===== config.mk =====
export PLATFORM = asap7
export DESIGN_NAME = pipe_ctrl
export DESIGN_NICKNAME = d
export VERILOG_FILES = /design/src/rtl/pipe_ctrl.sv
export SDC_FILE = /design/constraint.sdc
export NUM_CORES = 1
export LEC_CHECK = 0
export BUFFER_PORTS_ARGS = -buffer_cell BUFx2_ASAP7_75t_R
export CAP_MARGIN = 10
export CELL_PAD_IN_SITES_DETAIL_PLACEMENT = 1
export CELL_PAD_IN_SITES_GLOBAL_PLACEMENT = 1
export CORE_MARGIN = 1.5
export CORE_UTILIZATION = 36
export CORNER = WC
export CTS_CLUSTER_SIZE = 14
export DETAILED_ROUTE_END_ITERATION = 8
export PLACE_DENSITY = 0.84
export SLEW_MARGIN = 40
export SYNTH_ARGS = -nofsm -noshare
export SYNTH_HDL_FRONTEND = slang
export SYNTH_SLANG_ARGS = --single-unit

===== constraint.sdc =====
# times in ps, capacitances in fF
create_clock -name clk -period 450 [get_ports clk]
set_input_delay 67.5 -clock clk [delete_from_list [all_inputs] [get_ports clk]]
set_output_delay 67.5 -clock clk [all_outputs]
set_load 1 [all_outputs]

===== src/rtl/pipe_ctrl.sv =====
// Pipeline stall/flush controller: memory-wait FSM with timeout, plus branch and hazard control.
// Optional saturating stall counters are enabled by defining PIPE_CTRL_PERF_CNT_EN.
module pipe_ctrl #(
  parameter int unsigned MEM_TIMEOUT = 255,
  parameter int unsigned CNT_W       = 16
) (
  input  logic             clk,
  input  logic             rst,
  input  logic             hazard_detected,
  input  logic             branch_taken,
  input  logic             mem_access,
  input  logic             mem_ready,
  output logic             freeze_pc,
  output logic             freeze_if_id,
  output logic             freeze_id_exe,
  output logic             freeze_exe_mem,
  output logic             flush_if_id,
  output logic             bubble_id_exe,
  output logic             bubble_mem_wb,
  output logic [1:0]       state,
  output logic [7:0]       wait_cnt,
  output logic             mem_err
`ifdef PIPE_CTRL_PERF_CNT_EN
  ,
  output logic [CNT_W-1:0] hazard_stall_cnt,
  output logic [CNT_W-1:0] mem_stall_cnt
`endif
);

  typedef enum logic [1:0] {
    RUN      = 2'b00,
    MEM_WAIT = 2'b01,
    ERROR    = 2'b11
  } state_e;

  localparam logic [7:0] LAST_WAIT = 8'(MEM_TIMEOUT - 1);

  state_e state_q, state_d;
  logic   mem_freeze;
  logic   hazard_stall;
  logic   timeout;

  assign state      = state_q;
  assign mem_freeze = ((state_q == MEM_WAIT) || (state_q == RUN && mem_access)) && !mem_ready;
  assign timeout    = (state_q == MEM_WAIT) && !mem_ready && (wait_cnt == LAST_WAIT);

  // NOTE: sequential state uses non-blocking assignments so every register samples pre-edge values.
  always_ff @(posedge clk) begin
    if (rst) state_q <= RUN;
    else     state_q <= state_d;
  end

  // NOTE: default assignment first keeps this block purely combinational (no latches).
  always_comb begin
    state_d = state_q;
    unique case (state_q)
      RUN:      if (mem_access && !mem_ready) state_d = MEM_WAIT;
      MEM_WAIT: if (mem_ready)                state_d = RUN;
                else if (timeout)             state_d = ERROR;
      ERROR:    state_d = ERROR;
      default:  state_d = RUN;
    endcase
  end

  // Priority: memory freeze/error, then branch flush, then hazard stall.
  always_comb begin
    freeze_pc      = 1'b0;
    freeze_if_id   = 1'b0;
    freeze_id_exe  = 1'b0;
    freeze_exe_mem = 1'b0;
    flush_if_id    = 1'b0;
    bubble_id_exe  = 1'b0;
    bubble_mem_wb  = 1'b0;
    hazard_stall   = 1'b0;
    if (mem_freeze || state_q == ERROR) begin
      freeze_pc      = 1'b1;
      freeze_if_id   = 1'b1;
      freeze_id_exe  = 1'b1;
      freeze_exe_mem = 1'b1;
      bubble_mem_wb  = 1'b1;
    end else if (branch_taken) begin
      flush_if_id    = 1'b1;
      bubble_id_exe  = 1'b1;
    end else if (hazard_detected) begin
      freeze_pc      = 1'b1;
      freeze_if_id   = 1'b1;
      bubble_id_exe  = 1'b1;
      hazard_stall   = 1'b1;
    end
  end

  always_ff @(posedge clk) begin
    if (rst) begin
      wait_cnt <= 8'd0;
      mem_err  <= 1'b0;
    end else begin
      if (state_q == RUN)                       wait_cnt <= 8'd0;
      else if (state_q == MEM_WAIT && !mem_ready) wait_cnt <= wait_cnt + 8'd1;
      if (timeout) mem_err <= 1'b1;
    end
  end

`ifdef PIPE_CTRL_PERF_CNT_EN
  always_ff @(posedge clk) begin
    if (rst) begin
      hazard_stall_cnt <= '0;
      mem_stall_cnt    <= '0;
    end else begin
      if (hazard_stall && hazard_stall_cnt != '1) hazard_stall_cnt <= hazard_stall_cnt + 1'b1;
      if (mem_freeze && mem_stall_cnt != '1)      mem_stall_cnt    <= mem_stall_cnt + 1'b1;
    end
  end
`else
  logic unused_perf;
  assign unused_perf = hazard_stall ^ (^CNT_W);
`endif

endmodule


# [Yosys cells after proc, flatten, opt, wreduce, memory -nomap -nowiden]
# Cells that the tools add are included.
[classes] order_cmp=0 n_eq_ne=5 add_sub_neg=1 shifts=0 multipliers=0 div=0 n_bitwise=0 n_reduce_logical=11 muxes=12
[ops] cell="$add 8x1->8 const B" n=1
[ops] cell="$eq 8x8->1 const B" n=1
[ops] cell="$mux 1" n=8
[ops] cell="$mux 2" n=3
[ops] cell="$pmux 2 s3" n=1
[ops] cell="$logic_and 1x1->1" n=5
[ops] cell="$ne 3x3->1 const B" n=1
[ops] cell="$eq 2x1->1 const B" n=1
[ops] cell="$eq 2x2->1 const B" n=1
[ops] cell="$logic_not 2->1" n=1
[ops] cell="$logic_or 1x1->1" n=2
[ops] cell="$ne 2x1->1 const B" n=1
[ops] cell="$reduce_and 2->1" n=1
[ops] cell="$reduce_or 2->1" n=1
[ops] cell="$logic_not 1->1" n=1
[totals] register_bits=11 latch_bits=0 memories=0 inputBits=6 mem_bits_ro=0 elab_cells=32 ram_bits=0

# [Depth between registers and ports, before layout]
# Gate-level depths: netlist of the first run.
[logic_depth] word_depth=6 mapped_depth=5 depth_no_buf=4

# [Least setup slack after synthesis of the first run]
# Ideal clock, no wire load.
[synth_path] path_kind="reg2out" startpoint="register state_q[1] (netlist: state[1])" endpoint="output freeze_pc" setup_slack_ps=102.8 required_ps=382.5 n_path_buf=1 path_stages_with_launch=6 arrival_ps=279.7 path_cell_list="DFFHQNx1 -> NAND2x1 -> AO22x1 -> INVx1 -> AO21x1 -> BUFx2"
[synth_via] elab_chain_cells=6 word_cells_on_any_way=8 classes_between="eq/ne: 2; mux: 1; reduce/logical: 5"
[synth_lines] element="from (decl)" line_no="38" text="state_e state_q, state_d;"
[synth_lines] element="from (signal assigned)" line_no="50" text="else state_q <= state_d;"
[synth_lines] element="$logic_not 2->1" line_no="44" text="assign mem_freeze = ((state_q == MEM_WAIT) || (state_q == RUN && mem_access)) && !mem_ready;"
[synth_lines] element="$logic_and 1x1->1" line_no="44"
[synth_lines] element="$logic_or 1x1->1" line_no="44"
[synth_lines] element="$logic_and 1x1->1" line_no="44"
[synth_lines] element="$logic_or 1x1->1 *" line_no="75" text="if (mem_freeze || state_q == ERROR) begin"
[synth_lines] element="$mux 1 *"
[synth_lines] element="to (decl)" line_no="13" text="output logic freeze_pc,"
# Mark *: on every way between the ends. The rest lies on a longest branch, timed or not.

# [Final worst setup path of the first run]
[layout_path] startpoint="register state_q[1] (netlist: state[1])" endpoint="output freeze_if_id"
[layout_via] elab_chain_cells=6 word_cells_on_any_way=8 classes_between="eq/ne: 2; mux: 1; reduce/logical: 5"
[layout_lines] element="$logic_not 2->1" line_no="44"
[layout_lines] element="$logic_and 1x1->1" line_no="44"
[layout_lines] element="$logic_or 1x1->1" line_no="44"
[layout_lines] element="$logic_and 1x1->1" line_no="44"
[layout_lines] element="$logic_or 1x1->1 *" line_no="75"
[layout_lines] element="$mux 1 *" line_no="75"
[layout_lines] element="to (decl)" line_no="14" text="output logic freeze_if_id,"
# Marked as above.

==> results of run 1 <==
layout make-up:
| class | instances | area [um2] |
|---|---|---|
| clock buffers | 4 | 0.292 |
| fillers | 169 | 11.1 |
| inverters | 14 | 0.671 |
| multi-input cells | 36 | 3.89 |
| flip-flops and latches | 11 | 3.21 |
| well taps | 34 | 0.991 |
| repair buffers | 23 | 1.68 |
metal layers:
layer | routed length (um) | part of all wire | up-vias | GRT usage
M6 | 0 | 0 | 0 | 0
M5 | 13 | 0.072 | 0 | 0.0191
M3 | 86 | 0.48 | 33 | 0.0828
M4 | 16 | 0.089 | 19 | 0.0236
M7 | 0 | 0 | - | 0
M2 | 64 | 0.36 | 338 | 0.0680
M1 | - | - | 254 | -
cells by family (layout without fill, tap and decap cells):
kind of cell / after synthesis / count (layout) / share of synthesized area
DFF: 11 / 11 / 0.387
xor gates and xnor gates: 3 / 3 / 0.0616
AOI/OAI and AO/OA: 12 / 12 / 0.162
and+or+nand+nor: 21 / 21 / 0.246
buffers and inverters: 19 / 41 / 0.143
power groups by stage:
stage                     registers (mW)  logic [mW]  clock network [mW]
after floorplan                   0.0239     0.00237                   0
after global placement            0.0239     0.00432                   0
after detailed placement          0.0239     0.00441                   0
after CTS                         0.0230     0.00443              0.0146
after global routing              0.0230     0.00459              0.0153
final                             0.0230     0.00433              0.0144
critical path: stages (launching register included):
cell and delay [ps]:
DFFHQNx1 112, NAND2x1 33, AO22x1 46, INVx1 32
AO21x1 42, BUFx2 32
path summary, 6_finish.rpt:
| check | depth (start not counted) | slack (ps) | start | end |
|---|---|---|---|---|
| max | 5 | 28 | state[1] | freeze_if_id |
| min | 2 | 27 | rst | mem_err |
| max reg2reg | 4 | 96 | wait_cnt[2] | state[1] |
| min reg2reg | 2 | 102 | mem_err | mem_err |
state kept, by name (all words and copies together) (netlist names):
signal / flops
mem_err: 1
state: 2
wait_cnt: 8
metrics by stage:
step,total power [mW],hold slack (ps),std cells
2_1_floorplan,0.0262,60.7,66
3_3_place_gp,0.0282,91.8,118
3_5_place_dp,0.0283,94.3,118
4_1_cts,0.0421,25.8,122
5_1_grt,0.0428,25.3,122
6_report,0.0417,27.3,122
placed cells by master, fill, tap and decap left out:
cell type and count:
AO22x1 1, OR4x1 3, NAND2x1 1, OR5x1 2, OA21x2 3, AND2x2 5, INVx1 12, AND3x2 1
INVx2 1, XNOR2x2 1, OR3x1 3, OR4x2 1, XNOR2x1 2, NOR2x2 1, OA211x2 1, DFFHQNx1 11
BUFx2 27, AND3x1 4, AO21x1 1, INVx4 1, OAI21x1 6
==> impl_summary.txt, run 1 <==
----------------------------------------------------
[Power]
  Areal power density over the cells ... 3890 nW/um2
  Largest vdd supply drop ... 1.49 mV
  Part of the total power dissipated in combinational logic ... 0.104
  Net switching share of the total power ... 0.228
  Leakage power figure ... 147 nW
  Internal Pwr Total ... 0.0321 mW
  Total net switching power ... 0.00951 mW
  Clock network fraction of design power ... 0.345
  Flop pwr share ... 0.551

[Yosys]
  Library cell occupying the most area in the post-synthesis netlist ... DFFHQNx1
  Top cell types by occurrence after synthesis ... INVx1, DFFHQNx1, OAI21x1
  Most frequently used cell type in the post-synthesis netlist ... INVx1
  Share of synthesized flip-flops with an asynchronous set or reset ... 0
  Netlist cell types ... 22
  Number of nets in the synthesized netlist ... 72
  Most common flop cell mapped by yosys ... DFFHQNx1
  Portion of the post-synthesis area used by sequential elements ... 0.387
  Number of warnings issued by yosys ... 1
  Number of register bits inferred by synthesis ... 11
  Post-Syn Area ... 8.28 um2
  Cell count after synthesis ... 66
  Top cells by area in the synthesized netlist ... DFFHQNx1, OAI21x1, INVx1
  Top-area cell type share of the netlist area ... 0.387
  Avg Inst Size Synth ... 0.125 um2

[Floorplan]
  Initial standard-cell utilization of the core ... 0.380
  Horiz. Die Dim ... 7.80 um
  Standard cell core area ... 21.8 um2
  Die Span Y ... 7.80 um
  Die Footprint ... 60.8 um2
  Floorplan row count ... 17
  Count of boundary I/O pins ... 24

[Timing]
  Setup violation total in the final timing report ... 0
  Number of failing hold endpoints at the final stage ... 0
  Setup TNS Final ... 0 ps
  Period minus WS final ... 422 ps
  RSZ-0062 raised after global routing ... no
  Tightest Pin Transition ... 116 ps
  Final setup skew ... 4.80 ps
  Slack of the critical path ... 28.4 ps
  Worst rel slew slack ... 0.637
  Top achievable clock speed ... 2370 MHz
  Share of the cycle needed by the critical path after routing ... 0.937
  Max Slew Vio Count ... 0

[Clock tree]
  CTS buffer count ... 3
  CTS sink count ... 11
  Total setup buffers inserted after CTS ... 0
  Reg clk slew, reported paths ... 30 ps
  Clock tree from TritonCTS ... built
  Count of H-tree levels built during CTS ... 1
  Master cell of the clock root buffer ... BUFx2
  Clock latency reported for the late side of the worst-skew pair ... 59 ps
  Hold-fix buffer count after cts ... 0
  Maximum count of clock buffers along a single path ... 2
  CTS-repair resized insts ... 0

[Final layout]
  Finished layout cell area ... 10.7 um2
  Ant. Diodes ... 0
  Final core occ ... 0.492
  Share of cells above drive strength 1 ... 0.477
  Net count, final ... 95
  Syn-to-layout area delta ... 29.6%

[Drt]
  Average via count per standard cell ... 5.28
  Initial detailed-routing violation count ... 11
  Vias ... 644
  Total iterations of the first detailed-routing run ... 2
  Post-route DRC ... 0
  WL per Instance ... 1.48 um
  Remaining antenna violation count ... 0
  Total length of routed wires ... 180 um

[Worst setup path]
  Maximum fanout along the worst path ... 5
  Kind of start point of the critical path ... register
  Req. time, crit path ... 383 ps
  Capturing element type of the critical path ... output pin
  Type of the worst setup path ... register to output pin
  Data arrival time of the critical path ... 354 ps

[Min path]
  Class of the tightest hold or removal check ... input port to register

[Place]
  Routability Congestion ... 0.488
  Sum of net half-perimeters after detailed placement ... 152 um
  Post-detailed-placement cell area ... 10.4 um2
  Port Buffer Count ... 23
  Setup slack at placement ... 94.8 ps

[Global routing]
  Largest net degree at the start of global routing ... 9
  Number of global-route vias before repair ... 657
  Global-route wire length before repair ... 299 um
  Global route overflow ... 0
  GRT Resource Usage Total ... 0.0396

[Run status]
  Run status ... finished, final reports clean

[Job]
  Max Cap Viol ... 0

----------------------------------------------------
Power figures use the tool's default switching activity.
==> run 2: changes to the inputs <==
- CORE_UTILIZATION: 36 -> 30
- PLACE_DENSITY: 0.84 -> 0.73
==> run 2 against run 1 <==
Compared with the run above: die area up 12%; largest power group unchanged; hold slack worse by 2.1 ps; via count is 6.1% lower; sequential cell count is the same; clock skew down 0.93 ps; first-iteration DRC count is 27% higher; cell count up 3.3%; wire length is 4.4% lower; largest cell class unchanged; utilization down 8.8 points.
==> impl_summary.txt, run 2 (same netlist as run 1, synthesis figures left out) <==
----------------------------------------------------
[Run status]
  Run status ... finished, final reports clean

[Power]
  Part of the total power dissipated in combinational logic ... 0.102 (-0.002)
  Final total power ... 0.0416 mW (-0.37%)
  Largest vdd supply drop ... 1.65 mV (+11%)
  Leakage power figure ... 147 nW (unchanged)
  Areal power density over the cells ... 3830 nW/um2 (-1.4%)
  Flop pwr share ... 0.554 (+0.003)
  Clock network fraction of design power ... 0.344 (about the same)
  Net switching share of the total power ... 0.225 (-0.00294)
  Total net switching power ... 0.00935 mW (-1.7%)
  Internal Pwr Total ... 0.0321 mW (about the same)

[Timing]
  Top achievable clock speed ... 2380 MHz (+0.22%)
  RSZ-0062 raised after global routing ... no
  Setup violation total in the final timing report ... 0 (unchanged)
  Slack of the critical path ... 29.3 ps (+0.917 ps)
  Share of the cycle needed by the critical path after routing ... 0.935 (-0.00204)
  Number of failing hold endpoints at the final stage ... 0 (unchanged)
  Setup TNS Final ... 0 ps (unchanged)
  Period minus WS final ... 421 ps (-0.917 ps)
  Worst rel slew slack ... 0.638 (+0.000686)
  Final setup skew ... 3.87 ps (-0.930 ps)
  Max Slew Vio Count ... 0 (unchanged)
  Tightest Pin Transition ... 116 ps (-0.220 ps)

[Final layout]
  Share of cells above drive strength 1 ... 0.477 (unchanged)
  Ant. Diodes ... 0 (unchanged)
  Net count, final ... 95 (unchanged)
  Fill cell total of the finished layout ... 188 (+11%)
  Flip-flop count of the largest register, all copies and words added ... 8 (unchanged)
  Leading cell types in the layout, fill and taps excluded ... BUFx2, INVx1, DFFHQNx1
  Total area of sequential cells ... 3.21 um2 (unchanged)
  Register bank with the most flops ... wait_cnt
  Syn-to-layout area delta ... 31.0%
  Area of the multi-input gates ... 3.89 um2 (unchanged)
  Commonest non-fill, non-tap cell in the layout ... BUFx2

[Global routing]
  Number of global-route vias before repair ... 652 (-0.76%)
  Global route overflow ... 0 (unchanged)
  Largest net degree at the start of global routing ... 9 (unchanged)
  GRT Resource Usage Total ... 0.0342 (-0.00544)
  Global-route wire length before repair ... 291 um (-2.7%)

[Worst setup path]
  Req. time, crit path ... 383 ps (about the same)
  Worst stage delay on the critical path ... 113 ps (about the same)
  Maximum fanout along the worst path ... 5 (unchanged)
  Highest-delay cell along the critical path ... DFFHQNx1
  Type of the worst setup path ... register to output pin
  Data arrival time of the critical path ... 353 ps (about the same)
  Worst-path cell chain ... NAND2x1 > AO22x1 > INVx1 > AO21x1 > BUFx2
  Family of cells with the greatest summed delay on the critical path ... flip-flops
  Bufs and invs on worst path ... 2 (unchanged)
  Capturing element type of the critical path ... output pin
  Kind of start point of the critical path ... register

[Floorplan]
  Die Footprint ... 68.1 um2 (+12%)
  Count of boundary I/O pins ... 24 (unchanged)
  Initial standard-cell utilization of the core ... 0.308 (-0.0715)
  Floorplan row count ... 19 (+2)
  Standard cell core area ... 26.9 um2 (+23%)
  Die Span Y ... 8.25 um (+5.9%)
  Horiz. Die Dim ... 8.25 um (+5.9%)

[Clock tree]
  CTS buffer count ... 3 (unchanged)
  Count of H-tree levels built during CTS ... 1 (unchanged)
  Total setup buffers inserted after CTS ... 0 (unchanged)
  CTS sink count ... 11 (unchanged)
  Reg clk slew, reported paths ... 32 ps (+2 ps)
  Maximum count of clock buffers along a single path ... 2 (unchanged)
  Hold-fix buffer count after cts ... 0 (unchanged)
  Clock latency reported for the late side of the worst-skew pair ... 58 ps (about the same)
  Master cell of the clock root buffer ... BUFx2
  Clock tree from TritonCTS ... built
  CTS-repair resized insts ... 0 (unchanged)

[Drt]
  Total iterations of the first detailed-routing run ... 2 (unchanged)
  M2 Routed Length ... 67 um (+4.7%)
  Remaining antenna violation count ... 0 (unchanged)
  Vias ... 605 (-6.1%)
  Initial detailed-routing violation count ... 14 (+3)
  Post-route DRC ... 0 (unchanged)
  Total length of routed wires ... 172 um (-4.4%)
  Top layer reached by signal wires ... M5
  M3 routed wirelength ... 73 um (-15%)
  Average via count per standard cell ... 4.80 (-9.0%)
  WL per Instance ... 1.37 um (-7.5%)
  Detailed-routed wire length on M4 ... 19 um (+19%)

[Place]
  Sum of net half-perimeters after detailed placement ... 150 um (-1.8%)
  Routability Congestion ... 0.491 (+0.55%)
  Setup slack at placement ... 95.9 ps (+1.19 ps)
  Port Buffer Count ... 23 (unchanged)

[Job]
  Max Cap Viol ... 0 (unchanged)

[Min path]
  Class of the tightest hold or removal check ... input port to register

----------------------------------------------------
-- run 2: worst paths after layout --
kind / startpoint / endpoint / slack, ps / cells past startpoint
worst max-delay path: state[1] / freeze_if_id / 29 / 5
worst min-delay path: rst / mem_err / 25 / 2
worst min register to register: mem_err / mem_err / 100 / 2
worst max register to register: state[1] / wait_cnt[7] / 104 / 4
-- run 2: metrics by stage --
step / util / cells / hold WS (ps) / area [um2]
6_report: 0.404 / 126 / 25.2 / 10.8
5_1_grt: 0.404 / 126 / 25.0 / 10.8
4_1_cts: 0.404 / 126 / 24.7 / 10.8
3_5_place_dp: 0.393 / 122 / 93.0 / 10.6
3_3_place_gp: 0.393 / 122 / 92.7 / 10.6
2_1_floorplan: - / 66 / 60.7 / 8.28
-- run 2: final cells by class --
| class | instances | share of cell area |
|---|---|---|
| clock buffer | 4 | 0.0269 |
| multi-input combinational | 36 | 0.359 |
| inverter | 14 | 0.0618 |
| tap | 38 | 0.102 |
| sequential | 11 | 0.296 |
| timing repair buffer | 23 | 0.155 |
-- run 2: power by group through the flow --
stage	sequential [mW]	clock, mW	combinational [mW]
after floorplan	0.0239	0	0.00237
after global routing	0.0230	0.0154	0.00455
final	0.0230	0.0143	0.00424
after detailed placement	0.0239	0	0.00436
after global placement	0.0239	0	0.00430
after CTS	0.0230	0.0145	0.00437
-- run 2: metal layers --
metal / vias to the layer above / global-route usage
M7: - / 0
M2: 303 / 0.0656
M6: 0 / 0
M1: 254 / -
M5: 0 / 0.0166
M3: 35 / 0.0646
M4: 13 / 0.0212
==> run 3: changes to the inputs <==
--- a/config.mk
+++ b/config.mk
@@ -7,5 +7,4 @@
 export LEC_CHECK = 0
 export BUFFER_PORTS_ARGS = -buffer_cell BUFx2_ASAP7_75t_R
-export CAP_MARGIN = 10
 export CELL_PAD_IN_SITES_DETAIL_PLACEMENT = 1
 export CELL_PAD_IN_SITES_GLOBAL_PLACEMENT = 1
==> constraint.sdc (replaced) <==
# times in ps, capacitances in fF
create_clock -name clk -period 450 [get_ports clk]
set_input_delay 45 -clock clk [delete_from_list [all_inputs] [get_ports clk]]
set_output_delay 45 -clock clk [all_outputs]
set_load 1 [all_outputs]
==> run 3 against run 2 <==
Compared with the run above: combinational power rose by 2%; global-route usage is 0.17 points lower; first-iteration DRC count is 29% lower; sequential share of layout area shrank 0.20 points; non-clock buffer count grew 1; clock skew is 0.21 ps lower; via count shrank 0.50%; cell count is 0.79% higher; count of clock-buffer cells in the layout unchanged; utilization increased by 0.27 points; clock power about the same; critical endpoint unchanged; largest cell class unchanged; highest routed layer unchanged.
==> impl_summary.txt, run 3 (same netlist as run 1, synthesis figures left out) <==
----------------------------------------------------
[Run status]
  Run status ... finished, final reports clean

[Power]
  Leakage power figure ... 148 nW (+0.64%)
  Part of the total power dissipated in combinational logic ... 0.104 (+0.002)
  Internal Pwr Total ... 0.0321 mW (+0.26%)
  Net switching share of the total power ... 0.225 (+0.000340)
  Flop pwr share ... 0.552 (-0.002)
  Largest vdd supply drop ... 1.92 mV (+16%)
  Areal power density over the cells ... 3820 nW/um2 (-0.37%)
  Clock network fraction of design power ... 0.344 (about the same)
  Total net switching power ... 0.00939 mW (+0.45%)

[Worst setup path]
  Capturing element type of the critical path ... output pin
  Family of cells with the greatest summed delay on the critical path ... flip-flops
  Maximum fanout along the worst path ... 5 (unchanged)
  Type of the worst setup path ... register to output pin
  Req. time, crit path ... 405 ps (+23 ps)
  Worst-path cell chain ... NAND2x1 > AO22x1 > INVx1 > AO21x1 > BUFx2
  Bufs and invs on worst path ... 2 (unchanged)
  Highest-delay cell along the critical path ... DFFHQNx1
  Data arrival time of the critical path ... 351 ps (-2 ps)
  Kind of start point of the critical path ... register
  Worst stage delay on the critical path ... 112 ps (about the same)

[Timing]
  Top achievable clock speed ... 2520 MHz (+6.1%)
  Max Slew Vio Count ... 0 (unchanged)
  Setup violation total in the final timing report ... 0 (unchanged)
  Worst rel slew slack ... 0.645 (+0.00688)
  Final setup skew ... 3.66 ps (-0.207 ps)
  Number of failing hold endpoints at the final stage ... 0 (unchanged)
  Period minus WS final ... 396 ps (-24.3 ps)
  Smallest hold slack ... 24.4 ps (-0.828 ps)
  Tightest Pin Transition ... 114 ps (-2.20 ps)
  RSZ-0062 raised after global routing ... no
  Share of the cycle needed by the critical path after routing ... 0.881 (-0.0540)
  Setup TNS Final ... 0 ps (unchanged)

[Drt]
  Initial detailed-routing violation count ... 10 (-4)
  Post-route DRC ... 0 (unchanged)
  Vias ... 602 (-0.50%)
  Total iterations of the first detailed-routing run ... 2 (unchanged)
  Remaining antenna violation count ... 0 (unchanged)
  WL per Instance ... 1.31 um (-3.7%)
  Total length of routed wires ... 167 um (-2.9%)
  Average via count per standard cell ... 4.74 (-1.3%)

[Final layout]
  Ant. Diodes ... 0 (unchanged)
  Register bank with the most flops ... wait_cnt
  Commonest non-fill, non-tap cell in the layout ... BUFx2
  Leading cell types in the layout, fill and taps excluded ... BUFx2, INVx1, DFFHQNx1
  Area of the multi-input gates ... 3.89 um2 (unchanged)
  Share of cells above drive strength 1 ... 0.483 (+0.00587)
  Fill cell total of the finished layout ... 188 (unchanged)
  Total area of sequential cells ... 3.21 um2 (unchanged)
  Flip-flop count of the largest register, all copies and words added ... 8 (unchanged)
  Syn-to-layout area delta ... 31.9%
  Net count, final ... 96 (+1.1%)

[Floorplan]
  Standard cell core area ... 26.9 um2 (unchanged)
  Die Footprint ... 68.1 um2 (unchanged)
  Horiz. Die Dim ... 8.25 um (unchanged)
  Die Span Y ... 8.25 um (unchanged)
  Floorplan row count ... 19 (unchanged)
  Count of boundary I/O pins ... 24 (unchanged)
  Initial standard-cell utilization of the core ... 0.308 (unchanged)

[Clock tree]
  CTS sink count ... 11 (unchanged)
  Clock tree from TritonCTS ... built
  Count of H-tree levels built during CTS ... 1 (unchanged)
  CTS buffer count ... 3 (unchanged)
  Maximum count of clock buffers along a single path ... 2 (unchanged)
  Total setup buffers inserted after CTS ... 0 (unchanged)
  Reg clk slew, reported paths ... 32 ps (about the same)
  Clock latency reported for the late side of the worst-skew pair ... 58 ps (about the same)
  Master cell of the clock root buffer ... BUFx2

[Global routing]
  GRT Resource Usage Total ... 0.0325 (-0.00170)
  Global-route wire length before repair ... 282 um (-3.1%)
  Number of global-route vias before repair ... 641 (-1.7%)
  Largest net degree at the start of global routing ... 9 (unchanged)
  Global route overflow ... 0 (unchanged)

[Place]
  Sum of net half-perimeters after detailed placement ... 140 um (-6.5%)
  Routability Congestion ... 0.485 (-1.2%)
  Port Buffer Count ... 23 (unchanged)

[Min path]
  Class of the tightest hold or removal check ... input port to register

[Job]
  Max Cap Viol ... 0 (unchanged)

----------------------------------------------------
-- run 3: cell count changes in the layout (fill, tap and decap cells not counted), sizes merged --
cell	before	now
BUF	27	28
-- run 3: worst register-to-register path, delay by kind of cell (launching register included) --
kind | cells | stage delay [ps]
DFF | 1 | 105
and+or+nand+nor | 3 | 210
AOI/OAI and AO/OA | 1 | 21
-- run 3: final cells by class --
type | count | area share
flip-flops and latches | 11 | 0.294
multi-input cells | 36 | 0.356
clock buffers | 4 | 0.0267
repair buffers | 24 | 0.160
well taps | 38 | 0.101
inverters | 14 | 0.0614
-- run 3: routing by layer --
metal | wire length, um | track usage
M5 | 10 | 0.0191
M2 | 72 | 0.0670
M4 | 18 | 0.0224
M7 | 0 | 0
M6 | 0 | 0
M3 | 66 | 0.0531
-- run 3: metrics by stage --
step                power (mW)  setup WS (ps)  instance area, um2  cells   util
detailed placement      0.0282           94.7                10.6    122  0.393
CTS                     0.0420           49.6                10.8    126  0.404
floorplan               0.0262            106                8.28     66      -
global route            0.0430           33.7                10.9    127  0.406
global placement        0.0282           97.0                10.6    122  0.393
finish                  0.0417           53.6                10.9    127  0.406
-- run 3: worst paths after layout --
check         startpoint  depth (start not counted)           end  slack (ps)
max             state[1]                          5  freeze_if_id          54
min                  rst                          3       mem_err          24
min reg2reg      mem_err                          2       mem_err          98
max reg2reg  wait_cnt[3]                          4      state[1]          96
-- run 3: power by group through the flow --
stage,sequential [mW],combinational (mW),clock (mW)
after detailed placement,0.0239,0.00432,0
final,0.0230,0.00432,0.0144
after CTS,0.0230,0.00433,0.0147
after floorplan,0.0239,0.00237,0
after global placement,0.0239,0.00430,0
after global routing,0.0230,0.00465,0.0154
-- run 3: what timing repair did --
| item | in CTS | in global routing |
|---|---|---|
| hold buffers | 0 | 1 |
| resized for setup | 0 | 0 |
| hold endpoints to repair | 0 | 1 |
